**src/rtl/frame_ram_reader_pkg.sv**
```systemverilog
// Shared constants, state encoding and length clamp for the frame RAM reader.
package frame_ram_pkg;
  localparam int ADDR_W  = 12;
  localparam int DEPTH   = 4096;
  localparam int LEN_W   = 6;
  localparam int MAX_LEN = 32;
  localparam int IDX_W   = $clog2(MAX_LEN);

  typedef enum logic [1:0] {IDLE, ISSUE, DRAIN, DONE} state_t;

  function automatic logic [LEN_W-1:0] clamp_len(input logic [LEN_W-1:0] len6);
    return (len6 > LEN_W'(MAX_LEN)) ? LEN_W'(MAX_LEN) : len6;
  endfunction
endpackage

```
**src/rtl/frame_ram_reader_if.sv**
```systemverilog
// Custom-instruction handshake between the NIOS core (master) and the reader (slave).
interface frame_ram_reader_if;
  logic        start;
  logic [31:0] dataa;
  logic [31:0] datab;
  logic [31:0] result;
  logic        done;

  modport master (output start, dataa, datab, input result, done);
  modport slave  (input start, dataa, datab, output result, done);
endinterface

```
**src/rtl/frame_ram_reader_rd_lat_pipe.sv**
```systemverilog
// Delay line that tracks which result bit each outstanding RAM read belongs to.
module rd_lat_pipe
  import frame_ram_pkg::*;
#(
  parameter int RD_LAT = 1
) (
  input  logic             clk,
  input  logic             reset,
  input  logic             in_valid,
  input  logic [IDX_W-1:0] in_idx,
  output logic             out_valid,
  output logic [IDX_W-1:0] out_idx
);
  logic [RD_LAT-1:0] vld;
  logic [IDX_W-1:0]  idx_q [RD_LAT];

  always_ff @(posedge clk) begin
    if (reset) begin
      vld <= '0;
      for (int i = 0; i < RD_LAT; i++) idx_q[i] <= '0;
    end else begin
      vld[0]   <= in_valid;
      idx_q[0] <= in_idx;
      for (int i = 1; i < RD_LAT; i++) begin
        vld[i]   <= vld[i-1];
        idx_q[i] <= idx_q[i-1];
      end
    end
  end

  assign out_valid = vld[RD_LAT-1];
  assign out_idx   = idx_q[RD_LAT-1];
endmodule

```
**src/rtl/frame_ram_reader.sv**
```systemverilog
// Reads up to 32 consecutive pixel bits from the frame RAM and packs them into result.
//   state | meaning
//   IDLE  | waiting for start, result held
//   ISSUE | one read address per cycle, len cycles
//   DRAIN | RD_LAT cycles for the last reads to return
//   DONE  | done pulse, result valid
module frame_ram_reader
  import frame_ram_pkg::*;
#(
  parameter int RD_LAT = 1
) (
  input  logic                clk,
  input  logic                reset,
  frame_ram_reader_if.slave   ci,
  output logic [ADDR_W-1:0]   rdaddress,
  input  logic                q,
  output logic                rd_active
);
  localparam logic [1:0] DRAIN_LOAD = 2'(RD_LAT - 1);

  state_t           state, state_nxt;
  logic [LEN_W-1:0] len_in, len_q;
  logic [IDX_W-1:0] idx;
  logic [1:0]       drain_cnt;
  logic [31:0]      result_q;
  logic             pipe_valid;
  logic [IDX_W-1:0] pipe_idx;
  logic             unused;

  assign len_in = clamp_len(ci.datab[LEN_W-1:0]);
  assign unused = ^{ci.dataa[31:ADDR_W], ci.datab[31:LEN_W]};

  always_comb begin
    state_nxt = state;
    case (state)
      IDLE:  if (ci.start) state_nxt = (len_in == '0) ? DONE : ISSUE;
      ISSUE: if (LEN_W'(idx) == len_q - LEN_W'(1)) state_nxt = DRAIN;
      DRAIN: if (drain_cnt == 2'd0) state_nxt = DONE;
      DONE:  state_nxt = IDLE;
      default: state_nxt = IDLE;
    endcase
  end

  always_ff @(posedge clk) begin
    if (reset) begin
      state     <= IDLE;
      result_q  <= '0;
      rdaddress <= '0;
      idx       <= '0;
      len_q     <= '0;
      drain_cnt <= '0;
    end else begin
      state <= state_nxt;
      case (state)
        IDLE: if (ci.start) begin
          result_q  <= '0;
          len_q     <= len_in;
          rdaddress <= ci.dataa[ADDR_W-1:0];
          idx       <= '0;
        end
        ISSUE: begin
          rdaddress <= rdaddress + ADDR_W'(1);
          idx       <= idx + IDX_W'(1);
          drain_cnt <= DRAIN_LOAD;
        end
        DRAIN: drain_cnt <= drain_cnt - 2'd1;
        default: ;
      endcase
      // returns only arrive in ISSUE/DRAIN, never on the IDLE clear
      if (pipe_valid) result_q[pipe_idx] <= q;
    end
  end

  rd_lat_pipe #(.RD_LAT(RD_LAT)) u_pipe (
    .clk       (clk),
    .reset     (reset),
    .in_valid  (state == ISSUE),
    .in_idx    (idx),
    .out_valid (pipe_valid),
    .out_idx   (pipe_idx)
  );

  assign rd_active = (state == ISSUE) || (state == DRAIN);
  assign ci.done   = (state == DONE);
  assign ci.result = result_q;
endmodule

```
**src/flat_wrapper.sv**
```systemverilog
// flat-port wrapper written by rule: the top's interface ports become plain ports
module frame_ram_reader_flat import frame_ram_pkg::*;
#(
  parameter int RD_LAT = 1
)
  (clk, reset, rdaddress, q, rd_active, ci_start, ci_dataa, ci_datab, ci_result, ci_done);
  frame_ram_reader_if ci_i ();
  input  logic clk;
  input  logic reset;
  output logic [ADDR_W-1:0] rdaddress;
  input  logic q;
  output logic rd_active;
  input wire logic [$bits(ci_i.start)-1:0] ci_start;
  input wire logic [$bits(ci_i.dataa)-1:0] ci_dataa;
  input wire logic [$bits(ci_i.datab)-1:0] ci_datab;
  output wire logic [$bits(ci_i.result)-1:0] ci_result;
  output wire logic [$bits(ci_i.done)-1:0] ci_done;
  assign ci_i.start = ci_start;
  assign ci_i.dataa = ci_dataa;
  assign ci_i.datab = ci_datab;
  assign ci_result = ci_i.result;
  assign ci_done = ci_i.done;
  frame_ram_reader #(.RD_LAT(RD_LAT)) u_core (.clk(clk), .reset(reset), .ci(ci_i), .rdaddress(rdaddress), .q(q), .rd_active(rd_active));
endmodule
```
**config.mk**
```make
export PLATFORM = ihp-sg13g2
export DESIGN_NAME = frame_ram_reader_flat
export DESIGN_NICKNAME = d
export VERILOG_FILES = /design/src/rtl/frame_ram_reader_pkg.sv /design/src/rtl/frame_ram_reader_if.sv /design/src/rtl/frame_ram_reader_rd_lat_pipe.sv /design/src/rtl/frame_ram_reader.sv /design/src/flat_wrapper.sv
export SDC_FILE = /design/constraint.sdc
export NUM_CORES = 1
export LEC_CHECK = 0
export ABC_AREA = 1
export BUFFER_PORTS_ARGS = -buffer_cell sg13g2_buf_4
export CAP_MARGIN = 20
export CORE_ASPECT_RATIO = 1.25
export CORE_MARGIN = 22
export CORE_UTILIZATION = 56
export DETAILED_ROUTE_END_ITERATION = 16
export GPL_TIMING_DRIVEN = 0
export PLACE_DENSITY = 0.87
export SYNTH_ARGS = -nofsm -noshare
export SYNTH_HDL_FRONTEND = slang
export SYNTH_HIERARCHICAL = 1
export SYNTH_SLANG_ARGS = --single-unit
```
**constraint.sdc**
```tcl
create_clock -name clk -period 2.15 [get_ports clk]
set_input_delay 0.43 -clock clk [delete_from_list [all_inputs] [get_ports clk]]
set_output_delay 0.43 -clock clk [all_outputs]
set_load 0.02 [all_outputs]
```
# == After elaboration in Yosys (flattened, before gate mapping) ==
# Memory sizes are Yosys's and may differ from the RTL's.
# Index checks and enable logic that the tools add are counted.
# totals
mem_count,1
ramBits,5
output_inout_bits,46
ff_bits,60
# classes
add_sub_neg,4
n_lt_le_gt_ge,3
n_reduce_logical,11
mux,23
n_eq_ne,7
# memory_table
memory,depth,width,read_ports,rd_ports_with_merged_regs,wr,line_no,source
u_core.u_pipe.idx_q,1,5,1,0,1,frame_ram_reader_rd_lat_pipe.sv:15,logic [IDX_W-1:0] idx_q [RD_LAT];
# ops
operator,n
$mux W32,4
$bwmux W32,1
$pmux W12 S2,1
$add A12 B1 Y12 const B,1
$mux W12,1
$mux W5,2
$pmux W5 S2,1
$mux W2,4
$pmux W2 S4,1
$eq A5 B6 Y1,1
$gt A6 B6 Y1 const B,1
$logic_not A6 Y1,1
$lt A5 B6 Y1 const B,1
$mux W6,1
$sub A6 B1 Y6 const B,1
$add A5 B1 Y5 const B,1
$demux W1 S5,1
$ge A5 B1 Y1 const B,1
$mux W1,5
$reduce_or A5 Y1,1
$eq A2 B2 Y1 const B,2
$logic_not A2 Y1,2
$ne A2 B1 Y1 const B,2
$pmux W2 S2,1
8 further kinds,10

# == Depth between registers and ports, before layout ==
# Gate-level depths: netlist (run 1).
# logic_depth
depth_word,6
mapped_depth,10

# == By module ==
# Netlist (run 1), hierarchy kept.
# by_module_without_submodules
mod,seq_area_each_um2,n_inst,area_each_um2,cells_each
frame_ram_reader,2890.3,1,5703.2,378
rd_lat_pipe,293.9,1,399.2,19

# == Worst setup path before layout (run 1) ==
# No wires, ideal clock.
# synth_timing
kind,input-to-reg
from,in ci_start
to,"reg u_core.result_q[16], in the netlist u_core/ci.result[16]"
path_slack_ps,931
setup_ps,126
cell_stages,9
arrival_time_ps,1093
path_cell_list,nor3_2 nor2_2 inv_2 nor2_2 inv_2 buf_8 buf_4 a22oi_1 nor3_1
# synth_via
elab_chain_cells,5
# synth_rtl
element,line_no,source
start: declaration,flat_wrapper.sv:13,input wire logic [$bits(ci_i.start)-1:0] ci_start;
$mux W32 *,frame_ram_reader.sv:55,IDLE: if (ci.start) begin
$mux W32 *,frame_ram_reader.sv:54,case (state)
$mux W32 *,frame_ram_reader.sv:45,if (reset) begin
$bwmux W32,frame_ram_reader.sv:70,if (pipe_valid) result_q[pipe_idx] <= q;
$mux W32 *,frame_ram_reader.sv:70,
end signal: indexed assignment,frame_ram_reader.sv:70,
end: declaration,frame_ram_reader.sv:25,logic [31:0] result_q;
# Mark *: on every way between the ends. The rest lies on a longest branch, timed or not. The select of a mux whose other input is x is not followed.
# A chain may end at the register's enable or synchronous reset.

# == Final worst setup path (run 1) ==
# layout_timing
from,reg u_core.state[1]
to,"reg u_core.result_q[15], in the netlist u_core/ci.result[15]"
# layout_via
elab_chain_cells,5
# layout_rtl
element,line_no,source
start: declaration,frame_ram_reader.sv:21,"state_t state, state_nxt;"
start signal: assignment,frame_ram_reader.sv:53,state <= state_nxt;
$logic_not A2 Y1 *,frame_ram_reader.sv:54,
$mux W32 *,frame_ram_reader.sv:54,
$mux W32 *,frame_ram_reader.sv:45,
$bwmux W32,frame_ram_reader.sv:70,
$mux W32 *,frame_ram_reader.sv:70,
# Marked as above.

==> impl_metrics.yaml, run 1 <==
grt:
  grt_pass1_wl_mm: 22.4
  grtUsageTotal_pct: 9.14
  globalRouteOverflowTotal: 0
  antenna_found_initial: 0
  grt_max_degree: 17
  first_global_vias: 3283
synthesis:
  synthCells: 397
  syn-cell-area_um2: 6100
  synth_top_area_cell: "dfrbpq_1"
  synth_ff_type: "dfrbpq_1"
  synth_seq_cells: 65
  synth_cell_types: 25
  synth_common_cells: "nor3_1 (78), dfrbpq_1 (65), inv_1 (48)"
  post-synth-top-count-cell: "nor3_1"
  ys_top_cells_by_area: "dfrbpq_1 (52%), nor3_1 (12%), a22oi_1 (6.2%)"
  yosysTopAreaCellShare_pct: 52.2
  synth_seq_area_share_pct: 52.2
  syn_area_per_cell_um2: 15.4
  synth_warnings: 5
placed_design:
  dp_hpwl_mm: 11.2
  io_buffers: 66
  gp_congestion: 0.531
cells_and_area:
  regArea_um2: 3180
  drive_gt1_share_pct: 18.0
  multi_input_area_um2: 2470
  post-route-util_pct: 77.1
  n_fill_cell: 445
  num_antenna_cells: 0
  layout.nets: 634
  syn_to_final_growth_pct: 33.4
floorplan:
  dieArea_um2: 22100
  nWellTaps: 0
  rows: 30
  coreArea_um2: 10600
  initial_utilization_pct: 57.8
  die_w_um: 137
  dieHeight_um: 161
  num_io_pins: 114
power_and_ir_drop:
  seqPwrFrac_pct: 56.7
  p_sw_share_pct: 21.0
  p_per_area_nw_per_um2: 382
  power_frac_clock_pct: 30.2
  leakage_nw: 208
  p_int_mw: 2.46
  vdd.ir_drop.worst_uv: 5100
  combPwrFrac_pct: 13.1
  power.switching_uw: 653
hold_path:
  whs_endpoint: "u_core/u_pipe/idx_q[0][4]"
  hp-start: "reset"
  whs_path_depth: 2
  hold_class: "input port to register"
run_status:
  violations: "fanout limit"
  outcome: "finished with violations"
sta:
  fmax_ghz: 0.542
  skew_ns: 0.00386
  drv_fanout: 1
  hold_violations: 0
  timing.final.max_slew_violations: 0
  timing.hold.ws_ns: 0.265
  fin_crit_sh_pct: 85.8
  setup_violations: 0
  fin_setup_tns_ns: 0
  worst_slew_pin_slew_ns: 0.372
  min_period_ns: 1.85
  rsz0062_at_grt: "false"
  slew_headroom_pct: 85.1
drt:
  firstDrtPassIters: 5
  top_layer: "Metal5"
  wl_metal4_mm: 1.25
  dr.first_iter.drc_count: 361
  metal2_length_mm: 7.69
  route.detailed.drc: 0
  ant_nets: 0
  post_drt_wl_per_cell_um: 24.6
  drt-total-wl_mm: 14.2
  vias_per_cell: 5.94
  num_vias: 3439
  wl_metal3_mm: 5.26
critical_path:
  rrSetupSlack_ns: 0.30
  reg2reg_to: "u_core/ci.result[15]"
  cp_max_fo: 8
  crit_path_max_incr_delay_ns: 0.23
  r2r_start: "u_core/state[1]"
  crit_arrival_ns: 2.04
  required_ns: 2.35
  cp_cell_sequence: "nor3_2 -> nor2_2 -> inv_2 -> nor2_2 -> buf_1 -> inv_2 -> buf_8 -> buf_1 -> buf_4 -> buf_1 -> a22oi_1 -> nor3_1"
  worstSetupStartpointType: "register"
  crit_type: "register to register"
  reg2regPathDepth: 12
  end_kind: "register"
  cpMostUsedCell: "buf_1"
  cpMaxStageDelayCell: "dfrbpq_1"
cts:
  htree_levels: 4
  clk_pin_slew_ns: 0.03
  hold_buffers: 0
  root_buffer: "buf_4"
  cts_tree: "done"
  cts_setup_buffers: 0
  cts_buffer_depth: 2
  cts.repair.resized: 0
  clock-sinks: 65
  numCtsBuffers: 17
  clk_latency_ns: 0.33
job:
  maxCapViolations: 0
## worst max path at each step
stage                     from                    to  cells after the start
2_1_floorplan         ci_start  u_core/ci.result[16]                      9
3_3_place_gp          ci_start       u_core/len_q[1]                     10
3_5_place_dp          ci_start  u_core/ci.result[15]                     13
4_1_cts        u_core/state[1]  u_core/ci.result[15]                     12
5_1_grt        u_core/state[1]  u_core/ci.result[13]                     12
6_report       u_core/state[1]  u_core/ci.result[15]                     12
## kinds of logic (layout without fill, tap and decap cells)
logic type             Yosys count  after routing  share of synthesized area, %
AND/OR/NAND/NOR                173            173                          25.1
AO/OA/AOI/OAI                   85             85                          14.2
buffers and inverters           67            186                          7.08
flip-flops                      65             65                          52.2
XOR/XNOR                         5              5                          1.19
other                            2             65                         0.238
## flip-flops by register name, indices dropped and copies added (netlist names)
register                 count
u_core/len_q                 6
u_core/rdaddress            12
u_core/drain_cnt             2
u_core/ci.result            32
u_core/idx                   5
u_core/state                 2
u_core/u_pipe/out_valid      1
u_core/u_pipe/idx_q          5
## critical path, delay by kind of cell, from the launching register on
family | cells | cell delay [ns]
buf+inv | 7 | 0.97
simple gates | 4 | 0.39
flops | 1 | 0.23
compound gates | 1 | 0.11
## through the flow
stage / worst slack (ns) / cells / power [mW] / area (µm²)
after detailed placement: 0.112 / 547 / 2.18 / 7670
after global routing: 0.151 / 579 / 3.22 / 8140
after floorplan: 0.931 / 460 / 2.01 / 6560
after CTS: 0.328 / 579 / 3.12 / 8140
final: 0.305 / 579 / 3.11 / 8140
after global placement: 0.624 / 526 / 2.14 / 7520
## routing by layer
metal | vias up | global-route usage [%]
Metal5 | - | 0
Metal4 | 6 | 0.445
Metal3 | 192 | 11.5
Metal2 | 1518 | 26.8
Metal1 | 1723 | -
## power groups by stage
stage | Combinational, mW | Sequential [mW] | Clock (mW)
2_1_floorplan | 0.215 | 1.79 | 0
3_3_place_gp | 0.366 | 1.78 | 0
3_5_place_dp | 0.399 | 1.78 | 0
4_1_cts | 0.405 | 1.76 | 0.952
5_1_grt | 0.448 | 1.77 | 1.00
6_report | 0.407 | 1.76 | 0.941
## final cells by class
cell class,count,area share (%)
inverter,50,3.39
multi-input combinational,263,30.4
clock inverter,15,1.00
sequential,65,39.1
buffer,17,1.92
timing repair buffer,87,13.6
clock buffer,17,4.81
tie,65,5.79
## layout by cell type, fill, tap and decap left out
cell | netlist | layout
a21o_1 | 3 | 3
nand3_1 | 11 | 11
nand2b_1 | 4 | 4
buf_8 | 1 | 17
nand2_1 | 37 | 37
a21oi_1 | 18 | 18
nor3_1 | 78 | 78
dfrbpq_1 | 65 | 65
buf_4 | 2 | 69
tiehi | 2 | 65
a22oi_1 | 35 | 35
a221oi_1 | 4 | 4
inv_2 | 2 | 2
xnor2_1 | 3 | 3
xor2_1 | 2 | 2
nand3b_1 | 1 | 1
nor3_2 | 6 | 6
nor2_2 | 9 | 9
buf_2 | 1 | 1
buf_1 | 13 | 34
nand4_1 | 3 | 3
inv_1 | 48 | 63
nor2b_1 | 3 | 3
nor2_1 | 21 | 21
o21ai_1 | 25 | 25
Note: power is estimated with default switching activity, not from simulation.
==> run 2: changes to the inputs <==
--- a/config.mk
+++ b/config.mk
@@ -6,7 +6,7 @@
 export NUM_CORES = 1
 export LEC_CHECK = 0
 export ABC_AREA = 1
-export BUFFER_PORTS_ARGS = -buffer_cell sg13g2_buf_4
+export BUFFER_PORTS_ARGS = -buffer_cell sg13g2_buf_1
 export CAP_MARGIN = 20
 export CORE_ASPECT_RATIO = 1.25
 export CORE_MARGIN = 22
@@ -14,6 +14,7 @@
 export DETAILED_ROUTE_END_ITERATION = 16
 export GPL_TIMING_DRIVEN = 0
 export PLACE_DENSITY = 0.87
+export REMOVE_ABC_BUFFERS = 1
 export SYNTH_ARGS = -nofsm -noshare
 export SYNTH_HDL_FRONTEND = slang
 export SYNTH_HIERARCHICAL = 1
==> run 2 against run 1 <==
Flip-flop and latch count unchanged. Utilization down 5.0 points. Via count fell by 3.0%. Clock power about the same. The run still ends with fanout limit unresolved.
==> impl_metrics.yaml, run 2 (same netlist as run 1, synthesis figures left out) <==
run_status:
  outcome: "finished with violations"
  violations: "fanout limit"
grt:
  first_global_vias: 3211
  globalRouteOverflowTotal: 0
  antenna_found_initial: 0
  grtUsageTotal_pct: 8.64
  grt_pass1_wl_mm: 21.4
  grt_max_degree: 17
cells_and_area:
  post-route-util_pct: 72.2
  syn_to_final_growth_pct: 24.9
  layout.nets: 632
  largest_reg_flops: 32
  num_antenna_cells: 0
  final_cell_mix: "buf_1 (101), nor3_1 (78), dfrbpq_1 (65), tiehi (65), inv_1 (63)"
  mostFrequentLayoutCell: "buf_1"
  drive_gt1_share_pct: 6.07
  n_fill_cell: 500
cts:
  cts_tree: "done"
  clk_latency_ns: 0.34
  numCtsBuffers: 17
  root_buffer: "buf_4"
  hold_buffers: 0
  cts_buffer_depth: 2
  cts_setup_buffers: 0
  clk_pin_slew_ns: 0.03
  htree_levels: 4
  clock-sinks: 65
power_and_ir_drop:
  leakage_nw: 220
  seqPwrFrac_pct: 57.7
  p_int_mw: 2.41
  power_mw: 3.05
  power_frac_clock_pct: 30.9
  p_per_area_nw_per_um2: 401
  power.switching_uw: 644
  p_sw_share_pct: 21.1
  vdd.ir_drop.worst_uv: 7300
  combPwrFrac_pct: 11.4
sta:
  skew_ns: 0.00476
  setup_violations: 0
  rsz0062_at_grt: "false"
  slew_headroom_pct: 82.8
  hold_violations: 0
  min_period_ns: 1.99
  fin_crit_sh_pct: 92.4
  fmax_ghz: 0.504
  timing.final.max_slew_violations: 0
  drv_fanout: 1
  worst_slew_pin_slew_ns: 0.431
critical_path:
  cpMostUsedCell: "buf_1"
  cp_cell_sequence: "buf_1 -> nor3_2 -> nor2_2 -> buf_1 -> inv_2 -> nor2_2 -> buf_1 -> inv_2 -> buf_1 -> buf_1 -> buf_1 -> a22oi_1 -> nor3_1"
  crit_arrival_ns: 2.18
  cpMaxStageDelayCell: "buf_1"
  crit_type: "register to register"
  crit_path_max_incr_delay_ns: 0.20
  required_ns: 2.34
  rrSetupSlack_ns: 0.16
  cp_max_fo: 8
  worstSetupStartpointType: "register"
  end_kind: "register"
drt:
  num_vias: 3337
  dr.first_iter.drc_count: 239
  ant_nets: 0
  post_drt_wl_per_cell_um: 23.3
  wl_metal3_mm: 5.40
  route.detailed.drc: 0
  vias_per_cell: 5.78
  wl_metal4_um: 869
  drt-total-wl_mm: 13.4
  metal2_length_mm: 7.17
  firstDrtPassIters: 4
job:
  maxCapViolations: 0
floorplan:
  num_io_pins: 114
  rows: 30
  dieArea_um2: 22100
  dieHeight_um: 161
  die_w_um: 137
  coreArea_um2: 10600
  initial_utilization_pct: 57.8
  nWellTaps: 0
placed_design:
  io_buffers: 67
  dp_hpwl_mm: 10.6
  gp_congestion: 0.548
hold_path:
  hold_class: "input port to register"
run 2: path summary, 6_finish.rpt:
| check | startpoint | to | depth (start not counted) |
|---|---|---|---|
| worst min-delay path | ci_dataa[1] | u_core/rdaddress[1] | 3 |
| worst max-delay path | u_core/state[0] | u_core/ci.result[21] | 13 |
| worst min register to register | u_core/idx[2] | u_core/u_pipe/idx_q[0][2] | 2 |
| worst max register to register | u_core/state[0] | u_core/ci.result[21] | 13 |
run 2: power by group through the flow:
stage                     combinational (mW)  clock (mW)  sequential, mW
after floorplan                        0.177           0            1.79
after global placement                 0.292           0            1.78
after detailed placement               0.342           0            1.78
after CTS                              0.343       0.959            1.76
after global routing                   0.386        1.01            1.77
final                                  0.350       0.942            1.76
run 2: per-stage QoR:
| step | setup TNS, ns | hold slack [ns] | instance area [µm²] | setup slack, ns | cells |
|---|---|---|---|---|---|
| global placement | -0.162 | 0.284 | 6890 | -0.0514 | 510 |
| global route | 0 | 0.254 | 7620 | 0.0170 | 577 |
| floorplan | 0 | 0.263 | 6400 | 0.668 | 443 |
| detailed placement | 0 | 0.291 | 7150 | 0.0615 | 545 |
| CTS | 0 | 0.255 | 7620 | 0.156 | 577 |
| finish | 0 | 0.277 | 7620 | 0.164 | 577 |
run 2: cell type report:
type	instances	area, µm²	share of cell area [%]
Clock buffer	17	392	5.14
Clock inverter	15	81.6	1.07
Inverter	50	276	3.62
Multi-Input combinational cell	263	2470	32.5
Sequential cell	65	3180	41.8
Tie cell	65	472	6.19
Timing Repair Buffer	102	742	9.74
run 2: what timing repair did:
item	CTS	global route
hold endpoints to repair	0	0
endpoints found under the setup margin	0	2
gates resized for setup	0	1
run 2: routing by layer:
metal	share of wire, %	vias to the layer above	global-route usage [%]
Metal5	0.037	-	0
Metal2	53	1485	24.2
Metal3	40	134	11.9
Metal1	-	1716	-
Metal4	6.5	2	0.148
run 2: critical path: cells and delay by family, from the launching register on:
family	cells	cell delay, ns
AO/OA/AOI/OAI	1	0.09
buffers and inverters	8	1.19
flip-flops	1	0.19
AND/OR/NAND/NOR	4	0.37
==> run 3: changes to the inputs <==
--- a/config.mk
+++ b/config.mk
@@ -13,7 +13,9 @@
 export CORE_UTILIZATION = 56
 export DETAILED_ROUTE_END_ITERATION = 16
 export GPL_TIMING_DRIVEN = 0
+export MAX_ROUTING_LAYER = Metal4
 export PLACE_DENSITY = 0.87
+export RECOVER_POWER = 25
 export REMOVE_ABC_BUFFERS = 1
 export SYNTH_ARGS = -nofsm -noshare
 export SYNTH_HDL_FRONTEND = slang
==> run 3 against run 2 <==
The flow still finishes with violations (fanout limit). Register-to-register slack is essentially flat. Power is essentially flat. Routed wire length grew 0.16%. Flip-flop and latch count is the same. Combinational power is essentially flat. Non-clock buffer count is the same. Maximum frequency grew 0.69%. Via count grew 0.66%.
==> impl_metrics.yaml, run 3 (same netlist as run 1, synthesis figures left out) <==
run_status:
  outcome: "finished with violations"
  violations: "fanout limit"
sta:
  slew_headroom_pct: 83.2
  fin_crit_sh_pct: 91.7
  fmax_ghz: 0.507
  hold_violations: 0
  rsz0062_at_grt: "false"
  worst_slew_pin_slew_ns: 0.422
  drv_fanout: 1
  timing.final.max_slew_violations: 0
  skew_ns: 0.00324
  fin_setup_tns_ns: 0
  min_period_ns: 1.97
  setup_violations: 0
power_and_ir_drop:
  power_frac_clock_pct: 30.9
  power_mw: 3.05
  p_sw_share_pct: 21.1
  vdd.ir_drop.worst_uv: 7330
  p_per_area_nw_per_um2: 401
  p_int_mw: 2.41
  combPwrFrac_pct: 11.4
  power.switching_uw: 643
  leakage_nw: 220
  seqPwrFrac_pct: 57.7
cts:
  htree_levels: 4
  cts_tree: "done"
  root_buffer: "buf_4"
  cts_buffer_depth: 2
  hold_buffers: 0
  clock-sinks: 65
  clk_pin_slew_ns: 0.03
  numCtsBuffers: 17
  clk_latency_ns: 0.33
placed_design:
  gp_congestion: 0.682
  io_buffers: 67
  dp_hpwl_mm: 10.6
floorplan:
  die_w_um: 137
  dieHeight_um: 161
  rows: 30
  dieArea_um2: 22100
  num_io_pins: 114
  initial_utilization_pct: 57.8
  coreArea_um2: 10600
  nWellTaps: 0
cells_and_area:
  mostFrequentLayoutCell: "buf_1"
  num_antenna_cells: 0
  layout.nets: 632
  n_fill_cell: 502
  drive_gt1_share_pct: 5.72
  syn_to_final_growth_pct: 24.7
  post-route-util_pct: 72.1
  largest_reg_flops: 32
  final_cell_mix: "buf_1 (101), nor3_1 (78), dfrbpq_1 (65), tiehi (65), inv_1 (63)"
drt:
  firstDrtPassIters: 4
  dr.first_iter.drc_count: 245
  drt-total-wl_mm: 13.5
  vias_per_cell: 5.82
  route.detailed.drc: 0
  ant_nets: 0
  post_drt_wl_per_cell_um: 23.3
  num_vias: 3359
grt:
  globalRouteOverflowTotal: 0
  grt_pass1_wl_mm: 21.5
  grtUsageTotal_pct: 12.1
  antenna_found_initial: 0
  grt_max_degree: 17
  first_global_vias: 3236
job:
  maxCapViolations: 0
hold_path:
  hold_class: "input port to register"
  hp-start: "ci_dataa[1]"
critical_path:
  cp_max_fo: 8
  critPathLaunch: "u_core/state[0]"
  crit_arrival_ns: 2.17
  r2r_start: "u_core/state[0]"
  crit_type: "register to register"
  end_kind: "register"
  required_ns: 2.34
  worstSetupStartpointType: "register"
[run 3: critical path: stages, from the launching register on]
cell	delay [ns]
dfrbpq_1	0.19
buf_1	0.16
nor3_2	0.15
nor2_2	0.05
buf_1	0.13
inv_2	0.12
nor2_2	0.06
buf_1	0.17
inv_2	0.06
buf_1	0.15
buf_1	0.19
buf_1	0.20
a22oi_1	0.08
nor3_1	0.11
[run 3: worst paths after layout]
path                          endpoint  depth (start not counted)  slack (ns)
min reg2reg  u_core/u_pipe/idx_q[0][2]                          2        0.30
max reg2reg       u_core/ci.result[23]                         13        0.18
min                u_core/rdaddress[1]                          3        0.28
max               u_core/ci.result[23]                         13        0.18
[run 3: through the flow]
step	worst slack (ns)	std cells	area, µm²	hold WS (ns)
finish	0.178	577	7610	0.275
global route	0.0179	577	7610	0.253
CTS	0.156	577	7620	0.255
detailed placement	0.0615	545	7150	0.291
global placement	-0.0514	510	6890	0.284
floorplan	0.668	443	6400	0.263
[run 3: layout make-up]
cell class / instances / area (µm²) / area share, %
Tie cell: 65 / 472 / 6.20
Sequential cell: 65 / 3180 / 41.8
Timing Repair Buffer: 102 / 742 / 9.75
Multi-Input combinational cell: 263 / 2470 / 32.4
Clock inverter: 15 / 81.6 / 1.07
Inverter: 50 / 276 / 3.62
Clock buffer: 17 / 392 / 5.15
[run 3: routing by layer]
metal | part of all wire, % | vias up | track usage, % | wire length [µm]
Metal5 | 0 | - | - | 0
Metal1 | - | 1717 | - | -
Metal2 | 54 | 1521 | 24.3 | 7280
Metal3 | 41 | 121 | 11.9 | 5510
Metal4 | 5.0 | 0 | 0.148 | 673
[run 3: repair_timing]
action                                  CTS  global route
hold endpoints to repair                  0             0
gates resized for setup                   0             1
setup buffers                             0             0
endpoints found under the setup margin    0             2
[run 3: power groups by stage]
| stage | registers, mW | logic [mW] | clock network, mW |
|---|---|---|---|
| floorplan | 1.79 | 0.177 | 0 |
| global placement | 1.78 | 0.292 | 0 |
| detailed placement | 1.78 | 0.342 | 0 |
| CTS | 1.76 | 0.343 | 0.959 |
| global route | 1.77 | 0.385 | 1.01 |
| finish | 1.76 | 0.347 | 0.943 |
